### config.mk
export PLATFORM = ihp-sg13g2
export DESIGN_NAME = timer_array
export DESIGN_NICKNAME = d
export VERILOG_FILES = /design/src/rtl/timer_array.sv
export SDC_FILE = /design/constraint.sdc
export NUM_CORES = 1
export LEC_CHECK = 0
export ABC_CLOCK_PERIOD_IN_PS = 1350
export BUFFER_PORTS_ARGS = -buffer_cell sg13g2_buf_2
export CORE_MARGIN = 20
export CORE_UTILIZATION = 53
export CTS_CLUSTER_DIAMETER = 200
export DETAILED_ROUTE_END_ITERATION = 12
export GPL_ROUTABILITY_DRIVEN = 0
export PLACE_DENSITY = 0.84
export RECOVER_POWER = 100
export SLEW_MARGIN = 20
export SYNTH_ARGS = -nofsm -noshare
export SYNTH_HDL_FRONTEND = slang
export SYNTH_SLANG_ARGS = --single-unit
### constraint.sdc
create_clock -name clk -period 1.35 [get_ports clk]
set_clock_uncertainty 0.15 [all_clocks]
set_input_delay 0.135 -clock clk [delete_from_list [all_inputs] [get_ports clk]]
set_output_delay 0.135 -clock clk [all_outputs]
set_load 0.005 [all_outputs]
### src/rtl/timer_array.sv
// -----------------------------------------------------------------------------
// timer_array
//
// Bank of NUM_CH independent up-counting timers. Each channel has a two-state
// FSM (IDLE/RUN). A start loads the channel's terminal value and mode, and
// the counter then advances once per tick. Each channel raises half_trigger
// at the midpoint of its period and trigger at the end of its period.
// One-shot channels return to IDLE on their first wrap. Periodic channels
// keep running until they are stopped.
//
// Optional feature (macro TIMER_ARRAY_PRESCALE_EN):
//   A shared prescaler divides clk by (presc + 1) to form the tick. Without
//   the macro, the presc port and the prescaler do not exist and every clk
//   is a tick.
//
// Parameters
//   NUM_CH       number of channels (1..16)
//   WIDTH        per-channel counter width (2..32)
//   PRESC_WIDTH  shared prescaler width (used only with the macro)
//
// Ports
//   clk           rising-edge clock
//   rst_n         asynchronous active-low reset
//   count         per-channel terminal value, channel i at [i*WIDTH +: WIDTH]
//   start         per-channel start/restart request
//   stop          per-channel stop request (wins over start)
//   oneshot       per-channel mode latched at start: 1 = one-shot
//   presc         prescale divisor minus one (macro only)
//   busy          channel is in RUN
//   half_trigger  one-clk pulse at period midpoint
//   trigger       one-clk pulse at period end
// -----------------------------------------------------------------------------
module timer_array #(
  parameter int NUM_CH      = 2,
  parameter int WIDTH       = 16,
  parameter int PRESC_WIDTH = 8
) (
  input  logic                    clk,
  input  logic                    rst_n,
  input  logic [NUM_CH*WIDTH-1:0] count,
  input  logic [NUM_CH-1:0]       start,
  input  logic [NUM_CH-1:0]       stop,
  input  logic [NUM_CH-1:0]       oneshot,
`ifdef TIMER_ARRAY_PRESCALE_EN
  input  logic [PRESC_WIDTH-1:0]  presc,
`endif
  output logic [NUM_CH-1:0]       busy,
  output logic [NUM_CH-1:0]       half_trigger,
  output logic [NUM_CH-1:0]       trigger
);

  typedef enum logic {
    IDLE = 1'b0,
    RUN  = 1'b1
  } state_t;

  if (NUM_CH < 1 || NUM_CH > 16 || WIDTH < 2 || WIDTH > 32 || PRESC_WIDTH < 1) begin : g_param_check
    $error("timer_array: parameter out of range");
  end

  logic [NUM_CH-1:0] run_vec;  // one bit per channel, set while in RUN
  logic              tick;

`ifdef TIMER_ARRAY_PRESCALE_EN
  logic [PRESC_WIDTH-1:0] pcnt_q;

  assign tick = (pcnt_q == presc);

  // The prescaler is parked at 0 whenever the whole bank is idle. A start
  // from all-idle therefore sees its first tick presc+1 clocks later.
  always_ff @(posedge clk or negedge rst_n) begin
    if (!rst_n) begin
      pcnt_q <= '0;
    end else if (run_vec == '0) begin
      pcnt_q <= '0;
    end else if (tick) begin
      pcnt_q <= '0;
    end else begin
      pcnt_q <= pcnt_q + 1'b1;
    end
  end
`else
  assign tick = 1'b1;
`endif

  for (genvar gi = 0; gi < NUM_CH; gi++) begin : g_ch
    state_t            state_q;
    logic [WIDTH-1:0]  cntr_q;
    logic [WIDTH-1:0]  per_q;
    logic              mode_q;
    logic              trig_q;
    logic              half_q;

    always_ff @(posedge clk or negedge rst_n) begin
      if (!rst_n) begin
        state_q <= IDLE;
        cntr_q  <= '0;
        per_q   <= '0;
        mode_q  <= 1'b0;
        trig_q  <= 1'b0;
        half_q  <= 1'b0;
      end else begin
        // Pulses last exactly one cycle unless re-asserted below.
        trig_q <= 1'b0;
        half_q <= 1'b0;
        if (stop[gi]) begin
          state_q <= IDLE;
          cntr_q  <= '0;
        end else if (start[gi]) begin
          // Start or restart: no pulse on this edge, even when running.
          per_q   <= count[gi*WIDTH +: WIDTH];
          mode_q  <= oneshot[gi];
          cntr_q  <= '0;
          state_q <= RUN;
        end else if (state_q == RUN && tick) begin
          half_q <= (cntr_q == (per_q >> 1));
          if (cntr_q == per_q) begin
            cntr_q <= '0;
            trig_q <= 1'b1;
            // One-shot drops busy in the same cycle that trigger rises.
            if (mode_q) begin
              state_q <= IDLE;
            end
          end else begin
            cntr_q <= cntr_q + 1'b1;
          end
        end
      end
    end

    assign run_vec[gi]      = (state_q == RUN);
    assign busy[gi]         = (state_q == RUN);
    assign trigger[gi]      = trig_q;
    assign half_trigger[gi] = half_q;
  end

endmodule

==> parameters.txt, run 1 <==
Parameter                              Value

Floorplanning
  Top-level port count    46
  Starting density of the core    between 50 and 60%
  Floorplan core area    12470 um2
  # rows    29
  Floorplan die area    23770 um2
  Tap Count    0
  Die W    between 150 and 200 um
  Die height    around 150 um

Worst setup path
  Critical path endpoint category    flip-flop
  Crit. Startpoint    g_ch[0].cntr_q[11]$_DFFE_PN0P_
  Internal reg-to-reg setup slack    -0.04 ns
  Data arrival time at the worst-slack endpoint    1.42 ns
  Category of the worst setup path launch point    flip-flop
  Highest-delay cell along the critical path    dfrbpq_2
  Crit-path cells    buf_1, xor2_1, nor3_1, nand4_1, nor4_2
  Crit Path Max Fanout    4
  Slowest cell delay on critical path    ~0.21 ns
  Critical path class    flip-flop to flip-flop
  Critical path data required time    between 1 and 1.5 ns
  Launch point of the worst reg-to-reg path    g_ch[0].cntr_q[11]$_DFFE_PN0P_
  Reg2reg path depth    5
  Terminus of the critical flop-to-flop path    g_ch[0].half_q$_DFF_PN0_

STA
  Setup repair after global routing missed its margin    yes
  Final-report setup violation count    18
  Tmin final    between 1 and 1.5 ns
  Count of pins over their slew limit    0
  Part of the cycle the worst path needs    103.2%
  Maximum frequency from static timing analysis    between 0.7 and 0.8 GHz
  Final Hold Violating Endpoints    0
  Worst slew margin    89.01%
  Pins over their fanout limit    1
  Minimum setup slack in the final design    -0.04323 ns
  Least-Margin Pin Slew    0.2755 ns

Yosys
  Share of the yosys chip area belonging to registers    between 50% and 60%
  Distinct cell type count of the synthesized netlist    26
  Synthesized net count    397
  Area contributors post-synth    dfrbpq_1, xor2_1, mux2_1, xnor2_1, nor2_1
  Cell count after synthesis    around 360
  Count of synthesis-stage warnings from yosys    1
  Cell taking the most area after synthesis    dfrbpq_1
  Cell area after synthesis    6909 um2
  Number of storage elements in the synthesis netlist    just over 70
  Synth Area per Inst    about 19 um2
  Area share of the largest cell type after synthesis    just over 50%

Drt
  Detailed-route wire length    between 15 and 20 mm
  WL/cell    between 30 and 40 um
  Via-per-instance ratio    roughly 6.5
  ANT nets after route    0
  Via count    about 3500
  DRC violation total after the first TritonRoute iteration    between 300 and 400
  DRC errors left    0
  First-pass iteration count of the detailed router    5

Placed design
  Placed instance area    about 7700 um2
  Quantity of I/O buffers inserted on ports    45
  DP HPWL    9.678 mm

Clock tree
  Maximum root-to-sink buffer count    2
  Source-to-sink clock delay at the later pin of the worst-skew pair    0.34 ns
  TritonCTS clock tree    done
  Clock-pin slew of the registers on the worst-case setup and hold paths    around 0.040 ns
  Clock tree root driver cell    buf_4
  H-Tree Depth    4
  Number of buffers created by CTS    17
  Sink count of the clock tree    72

Cells and area
  Count of nets after finishing    563
  Layout overhead on the synthesized area    32.90%
  Number of inserted diodes    0
  Area of all placed cells without fillers    just over 9000 um2
  Fraction of final layout cells with drive strength greater than 1    between 20% and 30%

Global routing
  Total congestion overflow after global routing    0
  First-pass GRT wire length    about 23 mm
  Maximum number of pins on one net before global-route repair    17
  Number of antenna violations at the first check in global routing    0
  Global-route usage over all layers    8.783%
  Via count of the first global-routing pass    approximately 3300

Status
  Violations in the final reports    fanout limit, setup timing
  Outcome    finished, violations left

Power
  Power density of the placed cells    a little under 600 nW/um2
  Overall Power    about 5300 uW
  Peak VDD IR    ~9.7 mV
  Static Leak    about 0.29 uW

Min path
  Classification of the worst-slack hold path    input port to asynchronous set/reset pin

Flow run
  Number of max-cap violations    0
-- per-stage QoR --
stage / hold WS (ns) / std cells / TNS, ns / utilization (%) / setup slack, ns
floorplan: 0.03772 / 357 / -0.3863 / - / -0.03961
global placement: 0.1248 / 446 / 0 / 61.60 / 0.04221
detailed placement: 0.1298 / 446 / -0.06754 / 61.60 / -0.04288
CTS: 0.01066 / 520 / 0 / 71.09 / 0.003631
global route: 0.1457 / 536 / -1.166 / 73.64 / -0.06593
finish: 0.1291 / 536 / -0.2898 / 73.64 / -0.04323
-- worst max path at each step --
stage | to | cells past startpoint
detailed placement | g_ch[0].cntr_q[12]$_DFFE_PN0P_ | 7
CTS | g_ch[1].cntr_q[13]$_DFFE_PN0P_ | 6
finish | g_ch[0].half_q$_DFF_PN0_ | 5
global placement | g_ch[0].half_q$_DFF_PN0_ | 5
global route | g_ch[1].cntr_q[13]$_DFFE_PN0P_ | 6
floorplan | g_ch[1].cntr_q[15]$_DFFE_PN0P_ | 6
-- sequential cells by signal (all words and copies together), names as in the netlist --
register,flops
g_ch.cntr_q,32
g_ch.per_q,32
g_ch.half_q,2
g_ch.mode_q,2
g_ch.state_q,2
g_ch.trig_q,2
-- cell usage in the layout (no fill, tap or decap) --
cell type	instances
nor2_2	16
nand2b_1	2
inv_1	20
nand3_1	8
buf_4	4
dfrbpq_2	27
dfrbpq_1	45
nand4_1	12
nand2_2	2
nor2b_1	3
nor2_1	21
nor4_1	3
buf_8	21
nand2_1	17
and4_2	1
buf_2	43
nor3_2	6
a21oi_1	7
nor4_2	14
mux2_1	33
o21ai_1	10
xnor2_1	21
xor2_1	66
nor3_1	6
a22oi_1	2
buf_1	80
and4_1	1
and2_1	3
or2_1	2
or3_1	1
dlygate4sd3_1	39
-- layout make-up --
class,instances,area [um2]
Fill cell,448,3288
Inverter,12,65.32
Multi-Input combinational cell,257,3337
Clock buffer,24,442.7
Timing Repair Buffer,163,1718
Sequential cell,72,3576
Clock inverter,8,43.55
-- layer usage --
layer	part of all wire, %	GRT usage, %	wire [um]	vias to the layer above
Metal5	0.33	0	53	-
Metal4	8.5	0.5808	1376	5
Metal3	39	12.62	6277	205
Metal2	53	23.33	8546	1645
Metal1	-	-	-	1615
-- timing repair --
item                                   4_1_cts  5_1_grt
gates resized for setup                      5       45
setup buffers                                3       17
endpoints found under the hold margin       43        0
setup endpoints to repair                    9       36
pin swaps                                    3       22
hold buffers                                39        0
-- where the power goes --
group          internal (uW)  switching, uW
registers               3060            103
logic                    305            247
clock network            969            638
-- logic make-up (layout without fill, tap and decap cells) --
group	after synthesis	count (layout)	share of synthesized area (%)
AO/OA/AOI/OAI	19	19	2.546
buffers and inverters	28	207	3.125
multiplexers	33	33	8.666
XOR/XNOR	87	87	18.28
AND/OR/NAND/NOR	118	118	16.33
flip-flops	72	72	51.05
-- cells in the mapped netlist (all sizes together) --
cell type,instances
dfrbpq,72
xor2,66
nor2,37
mux2,33
xnor2,21
nand2,19
nor4,17
buf,16
inv,12
nand4,12
nor3,12
o21ai,10
nand3,8
a21oi,7
and2,3
nor2b,3
a22oi,2
and4,2
nand2b,2
or2,2
or3,1
-- critical path: cells and delay by family (launching register included) --
kind | cells | cell delay (ns)
simple gates | 3 | 0.62
flops | 1 | 0.21
buf+inv | 1 | 0.14
xor+xnor | 1 | 0.11
(Power assumes the default switching activity.)
==> run 2, diff against run 1 <==
--- a/config.mk
+++ b/config.mk
@@ -5,14 +5,14 @@
 export SDC_FILE = /design/constraint.sdc
 export NUM_CORES = 1
 export LEC_CHECK = 0
-export ABC_CLOCK_PERIOD_IN_PS = 1350
+export ABC_CLOCK_PERIOD_IN_PS = 1700
 export BUFFER_PORTS_ARGS = -buffer_cell sg13g2_buf_2
 export CORE_MARGIN = 20
-export CORE_UTILIZATION = 53
+export CORE_UTILIZATION = 63
 export CTS_CLUSTER_DIAMETER = 200
 export DETAILED_ROUTE_END_ITERATION = 12
 export GPL_ROUTABILITY_DRIVEN = 0
-export PLACE_DENSITY = 0.84
+export PLACE_DENSITY = 0.93
 export RECOVER_POWER = 100
 export SLEW_MARGIN = 20
 export SYNTH_ARGS = -nofsm -noshare
==> constraint.sdc (replaced) <==
create_clock -name clk -period 1.7 [get_ports clk]
set_clock_uncertainty 0.15 [all_clocks]
set_input_delay 0.17 -clock clk [delete_from_list [all_inputs] [get_ports clk]]
set_output_delay 0.17 -clock clk [all_outputs]
set_load 0.005 [all_outputs]
==> run 2 against run 1 <==
  * Total power is 23% lower
  * Critical path depth stayed put
  * The flow finishes with violations (fanout limit)
  * Worst setup slack improved by 0.11 ns
  * Fmax down 15%
  * Largest power group unchanged
  * Largest cell class unchanged
  * Critical endpoint is now g_ch[1].cntr_q[8]$_DFFE_PN0P_
  * Sequential share of layout area rose by 2.5 points
  * Die area is 12% lower
==> parameters.txt, run 2 (synthesis gave the netlist of run 1 again) <==
Parameter                              Value

STA
  Count of pins over their slew limit    0
  Part of the cycle the worst path needs    96.11%
  Smallest hold slack    between 0.15 and 0.2 ns
  Maximum frequency from static timing analysis    slightly above 0.6 GHz
  Minimum setup slack in the final design    around 0.066 ns
  Tmin final    ~1.6 ns
  Worst slew margin    a little over four fifths
  Final total negative setup slack    0 ns
  Pins over their fanout limit    1
  Least-Margin Pin Slew    0.3983 ns
  Setup repair after global routing missed its margin    no
  Final-report setup violation count    0
  Final Hold Violating Endpoints    0

Placed design
  Setup slack after placement    0.1776 ns
  Quantity of I/O buffers inserted on ports    45
  DP HPWL    ~9.8 mm

Clock tree
  TritonCTS clock tree    done
  Number of buffers created by CTS    17
  Source-to-sink clock delay at the later pin of the worst-skew pair    approximately 0.34 ns
  Sink count of the clock tree    72
  Clock tree root driver cell    buf_4
  Maximum root-to-sink buffer count    2
  H-Tree Depth    4
  Clock-pin slew of the registers on the worst-case setup and hold paths    roughly 0.030 ns

Drt
  First-pass iteration count of the detailed router    4
  ANT nets after route    0
  WL/cell    32.56 um
  Via-per-instance ratio    ~7
  Via count    between 3000 and 4000
  Detailed-route wire length    between 15 and 20 mm
  DRC errors left    0
  DRC violation total after the first TritonRoute iteration    around 350

Status
  Violations in the final reports    fanout limit
  Outcome    finished, violations left

Power
  Static Leak    0.1835 uW
  Power density of the placed cells    between 400 and 500 nW/um2
  Peak VDD IR    around 13 mV

Worst setup path
  Critical path data required time    roughly 1.8 ns
  Launch point of the worst reg-to-reg path    g_ch[1].cntr_q[0]$_DFFE_PN0P_
  Internal reg-to-reg setup slack    around 0.066 ns
  Data arrival time at the worst-slack endpoint    between 1.5 and 2 ns
  Critical path endpoint category    flip-flop
  Crit Path Max Fanout    7
  Crit. Startpoint    g_ch[1].cntr_q[0]$_DFFE_PN0P_
  Terminus of the critical flop-to-flop path    g_ch[1].cntr_q[8]$_DFFE_PN0P_
  Critical path class    flip-flop to flip-flop
  Category of the worst setup path launch point    flip-flop
  Capturing instance or port of the critical path    g_ch[1].cntr_q[8]$_DFFE_PN0P_
  Reg2reg path depth    5

Global routing
  Metal2 usage in global routing    between 20% and 30%
  Via count of the first global-routing pass    3367
  Number of antenna violations at the first check in global routing    0
  Total congestion overflow after global routing    0
  Most heavily used metal layer in global routing    Metal2
  Global-route Metal3 utilization    14.12%
  First-pass GRT wire length    23.88 mm
  Metal4 track demand over resource in global routing    between 2 and 2.5%
  Global-route usage over all layers    slightly above 10%
  Maximum number of pins on one net before global-route repair    17

Cells and area
  Most common cell after layout, fill and taps aside    dfrbpq_1
  Most used cells in the layout excluding fill and tap cells    dfrbpq_1, xor2_1, buf_1
  Number of inserted diodes    0
  Regs by FF count    g_ch.cntr_q: 32 flops, g_ch.per_q: 32 flops
  Layout overhead on the synthesized area    23.14%
  Fraction of final layout cells with drive strength greater than 1    between 10 and 15%
  Count of nets after finishing    520

Min path
  Beginning of the worst hold path    g_ch[0].mode_q$_DFFE_PN0P_
  Classification of the worst-slack hold path    flip-flop to flip-flop

Flow run
  Number of max-cap violations    0

Floorplanning
  Die W    144.7 um
  Floorplan core area    approximately 10000 um2
  Floorplan die area    about 21000 um2
  Die height    roughly 140 um
  Starting density of the core    between 60% and 70%
  Tap Count    0
  # rows    26
  Top-level port count    between 40 and 50
## run 2: repair_timing
item | CTS | global route
setup buffers | 0 | 3
hold buffers | 40 | 0
gates resized for setup | 0 | 1
hold endpoints to repair | 50 | 0
setup endpoints to repair | 0 | 12
## run 2: worst min-delay path by stage
stage / end / slack [ns] / cells after the start
6_report: g_ch[0].mode_q$_DFFE_PN0P_ / 0.18 / 2
3_3_place_gp: g_ch[1].mode_q$_DFFE_PN0P_ / 0.15 / 2
3_5_place_dp: g_ch[0].mode_q$_DFFE_PN0P_ / 0.16 / 2
5_1_grt: g_ch[1].state_q$_DFF_PN0_ / 0.17 / 3
2_1_floorplan: g_ch[0].state_q$_DFF_PN0_ / 0.07 / 1
4_1_cts: g_ch[0].half_q$_DFF_PN0_ / 0.17 / 1
## run 2: stage by stage
| step | instances | utilization (%) | power, uW | instance area [um2] |
|---|---|---|---|---|
| 4_1_cts | 483 | 83.36 | 4082 | 8533 |
| 5_1_grt | 486 | 83.11 | 4213 | 8508 |
| 3_3_place_gp | 418 | 72.72 | 2825 | 7444 |
| 3_5_place_dp | 418 | 72.72 | 2849 | 7444 |
| 2_1_floorplan | 357 | - | 2710 | 6909 |
| 6_report | 486 | 83.11 | 4109 | 8508 |
## run 2: worst max-delay path, cell delays in order, from the launching register on
cell	delay [ns]
dfrbpq_1	0.28
nand3_1	0.25
nor4_2	0.37
nand4_1	0.23
xor2_1	0.14
nor2_1	0.09
## run 2: report_power, final
group / internal (uW) / switching (uW) / total, uW
clock: 723 / 477 / 1200
combinational: 225 / 169 / 394
sequential: 2420 / 93.5 / 2510
total: 3370 / 740 / 4110
## run 2: area by class of cell
type                       instances  area [um2]
clock buffer                      17       391.9
clock inverter                     8       43.55
fill                             318        1729
inverter                          12       65.32
multi-input combinational        257        3163
sequential                        72        3527
timing repair buffer             120        1317
## run 2: per-layer routing
metal   wire (um)  up-vias
Metal1          -     1524
Metal2       7886     1563
Metal3       6282      216
Metal4       1610        6
Metal5         44        -
==> run 3, diff against run 2 <==
--- a/config.mk
+++ b/config.mk
@@ -5,14 +5,15 @@
 export SDC_FILE = /design/constraint.sdc
 export NUM_CORES = 1
 export LEC_CHECK = 0
-export ABC_CLOCK_PERIOD_IN_PS = 1700
+export ABC_CLOCK_PERIOD_IN_PS = 1870
 export BUFFER_PORTS_ARGS = -buffer_cell sg13g2_buf_2
+export CORE_ASPECT_RATIO = 0.5
 export CORE_MARGIN = 20
-export CORE_UTILIZATION = 63
+export CORE_UTILIZATION = 58
 export CTS_CLUSTER_DIAMETER = 200
 export DETAILED_ROUTE_END_ITERATION = 12
 export GPL_ROUTABILITY_DRIVEN = 0
-export PLACE_DENSITY = 0.93
+export PLACE_DENSITY = 0.87
 export RECOVER_POWER = 100
 export SLEW_MARGIN = 20
 export SYNTH_ARGS = -nofsm -noshare
==> constraint.sdc (replaced) <==
create_clock -name clk -period 1.87 [get_ports clk]
set_clock_uncertainty 0.15 [all_clocks]
set_input_delay 0.187 -clock clk [delete_from_list [all_inputs] [get_ports clk]]
set_output_delay 0.187 -clock clk [all_outputs]
set_load 0.005 [all_outputs]
==> run 3 against run 2 <==
  * The run still ends with fanout limit unresolved
  * First-iteration DRC count decreased by 38%
  * Clock power up 53%
  * Die area up 8.7%
  * Clock-buffer cell count unchanged
  * Hold slack lost 0.16 ns
  * Worst setup slack better by 0.034 ns
  * Final area is 2.9% higher
  * Register-to-register slack gained 0.03 ns
  * Final cell count is 2.3% lower
  * Sequential power fell by 8.8%
  * Flip-flop and latch count did not move
  * Critical path depth increased by 2
  * Critical path type unchanged
  * Critical endpoint is now g_ch[1].state_q$_DFF_PN0_
  * Largest power group unchanged
==> parameters.txt, run 3 (synthesis gave the netlist of run 1 again) <==
Parameter                              Value

STA
  Final total negative setup slack    0 ns
  Least-Margin Pin Slew    approximately 0.44 ns
  Part of the cycle the worst path needs    a little over nine tenths
  Worst slew margin    slightly above 80%
  Smallest hold slack    0.02045 ns
  Final-report setup violation count    0
  Pins over their fanout limit    1
  Final Hold Violating Endpoints    0
  Maximum frequency from static timing analysis    0.5649 GHz
  Tmin final    between 1.5 and 2 ns
  Setup repair after global routing missed its margin    no
  Count of pins over their slew limit    0

Drt
  Metal2 wire length    about 8 mm
  First-pass iteration count of the detailed router    4
  WL/cell    28.78 um
  ANT nets after route    0
  Metal3 wirelength from detailed routing    approximately 5.1 mm
  DRC errors left    0
  Detailed-route wire length    around 14 mm
  Via count    roughly 3000
  WL Metal4    approximately 590 um
  Via-per-instance ratio    approximately 6.3
  Top layer reached by signal wires    Metal5
  DRC violation total after the first TritonRoute iteration    around 210

Floorplanning
  Top-level port count    46
  Die height    ~120 um
  Starting density of the core    a little over three fifths
  Floorplan core area    11070 um2
  Die W    around 190 um
  # rows    19
  Floorplan die area    ~23000 um2
  Tap Count    0

Worst setup path
  Crit-path cells    xor2_1, nor4_2, nand4_1, buf_2, o21ai_1, a21oi_1, dlygate4sd3_1
  Data arrival time at the worst-slack endpoint    ~1.8 ns
  Crit Path Max Fanout    7
  Category of the worst setup path launch point    flip-flop
  Critical path class    flip-flop to flip-flop
  Number of buffer and inverter instances along the worst setup path    2
  Slowest cell delay on critical path    roughly 0.39 ns
  Cell type group with the largest total delay on the critical path    buffers and inverters
  Highest-delay cell along the critical path    dlygate4sd3_1
  Critical path endpoint category    flip-flop
  Critical path data required time    between 1.5 and 2 ns

Clock tree
  Sink count of the clock tree    approximately 70
  Maximum root-to-sink buffer count    2
  Number of buffers created by CTS    17
  Clock-pin slew of the registers on the worst-case setup and hold paths    roughly 0.03 ns
  Source-to-sink clock delay at the later pin of the worst-skew pair    a little under 0.3 ns
  TritonCTS clock tree    done
  H-Tree Depth    4
  Clock tree root driver cell    buf_8

Cells and area
  Most used cells in the layout excluding fill and tap cells    dfrbpq_1, xor2_1, dlygate4sd3_1
  Most common cell after layout, fill and taps aside    dfrbpq_1
  Final cell count without fillers    475
  Fraction of final layout cells with drive strength greater than 1    a little over an eighth
  Number of inserted diodes    0
  Count of nets after finishing    roughly 510
  Layout overhead on the synthesized area    26.65%
  Regs by FF count    g_ch.cntr_q: 32 flops, g_ch.per_q: 32 flops
  Area of all placed cells without fillers    8751 um2

Flow run
  Number of max-cap violations    0

Power
  Static Leak    about 0.22 uW
  Power density of the placed cells    between 500 and 600 nW/um2
  Overall Power    about 4500 uW
  Peak VDD IR    between 4 and 5 mV

Global routing
  Via count of the first global-routing pass    ~3100
  Total congestion overflow after global routing    0
  Global-route usage over all layers    ~8.4%
  First-pass GRT wire length    21.71 mm
  Maximum number of pins on one net before global-route repair    17
  Number of antenna violations at the first check in global routing    0

Status
  Violations in the final reports    fanout limit
  Outcome    finished, violations left

Placed design
  Placed instance area    ~7400 um2
  Placed Instances    410
  DP HPWL    about 9.5 mm
  Quantity of I/O buffers inserted on ports    45

Min path
  Classification of the worst-slack hold path    input port to flip-flop
==> run 3: layer usage <==
| layer | vias to the layer above | track usage, % |
|---|---|---|
| Metal1 | 1492 | - |
| Metal2 | 1406 | 23.21 |
| Metal3 | 97 | 11.42 |
| Metal4 | 2 | 0.1944 |
| Metal5 | - | 0 |
==> run 3: power breakdown <==
group	total (uW)	switching, uW	internal, uW
Combinational	341	140	201
Clock	1830	536	1290
Sequential	2290	80.9	2200
==> run 3: timing repair <==
action | in CTS | in global routing
hold buffers | 39 | 0
setup endpoints to repair | 0 | 2
gates resized for setup | 0 | 3
setup buffers | 0 | 1
hold endpoints to repair | 37 | 0
==> run 3: metrics by stage <==
step	util, %	worst slack, ns
4_1_cts	79.36	0.1106
3_3_place_gp	66.44	0.4182
6_report	79.08	0.09976
2_1_floorplan	-	0.4369
5_1_grt	79.08	0.01803
3_5_place_dp	66.44	0.3442
==> run 3: area by class of cell <==
class,instances,area [um2]
flip-flops and latches,72,3529
multi-input cells,257,3152
fillers,385,2315
repair buffers,109,1212
clock buffers,17,749.3
inverters,12,65.32
clock inverters,8,43.55
==> run 3: path summary, 6_finish.rpt <==
| path | start | to | slack, ns | depth (start not counted) |
|---|---|---|---|---|
| worst max-delay path | g_ch[1].cntr_q[0]$_DFFE_PN0P_ | g_ch[1].state_q$_DFF_PN0_ | 0.1 | 7 |
| worst min-delay path | start[1] | g_ch[1].cntr_q[0]$_DFFE_PN0P_ | 0.02 | 3 |
| worst max register to register | g_ch[1].cntr_q[0]$_DFFE_PN0P_ | g_ch[1].state_q$_DFF_PN0_ | 0.1 | 7 |
| worst min register to register | g_ch[0].mode_q$_DFFE_PN0P_ | g_ch[0].mode_q$_DFFE_PN0P_ | 0.18 | 2 |
| max in group asynchronous | rst_n | g_ch[1].per_q[15]$_DFFE_PN0P_ | 0.64 | 4 |
| min in group asynchronous | rst_n | g_ch[1].mode_q$_DFFE_PN0P_ | 0.37 | 2 |
==> run 3: worst reg2reg max path: cells and delay by family, from the launching register on <==
family / cells / stage delay, ns
buffers and inverters: 2 / 0.55
AO/OA/AOI/OAI: 2 / 0.20
AND/OR/NAND/NOR: 2 / 0.35
XOR/XNOR: 1 / 0.13
flip-flops: 1 / 0.27
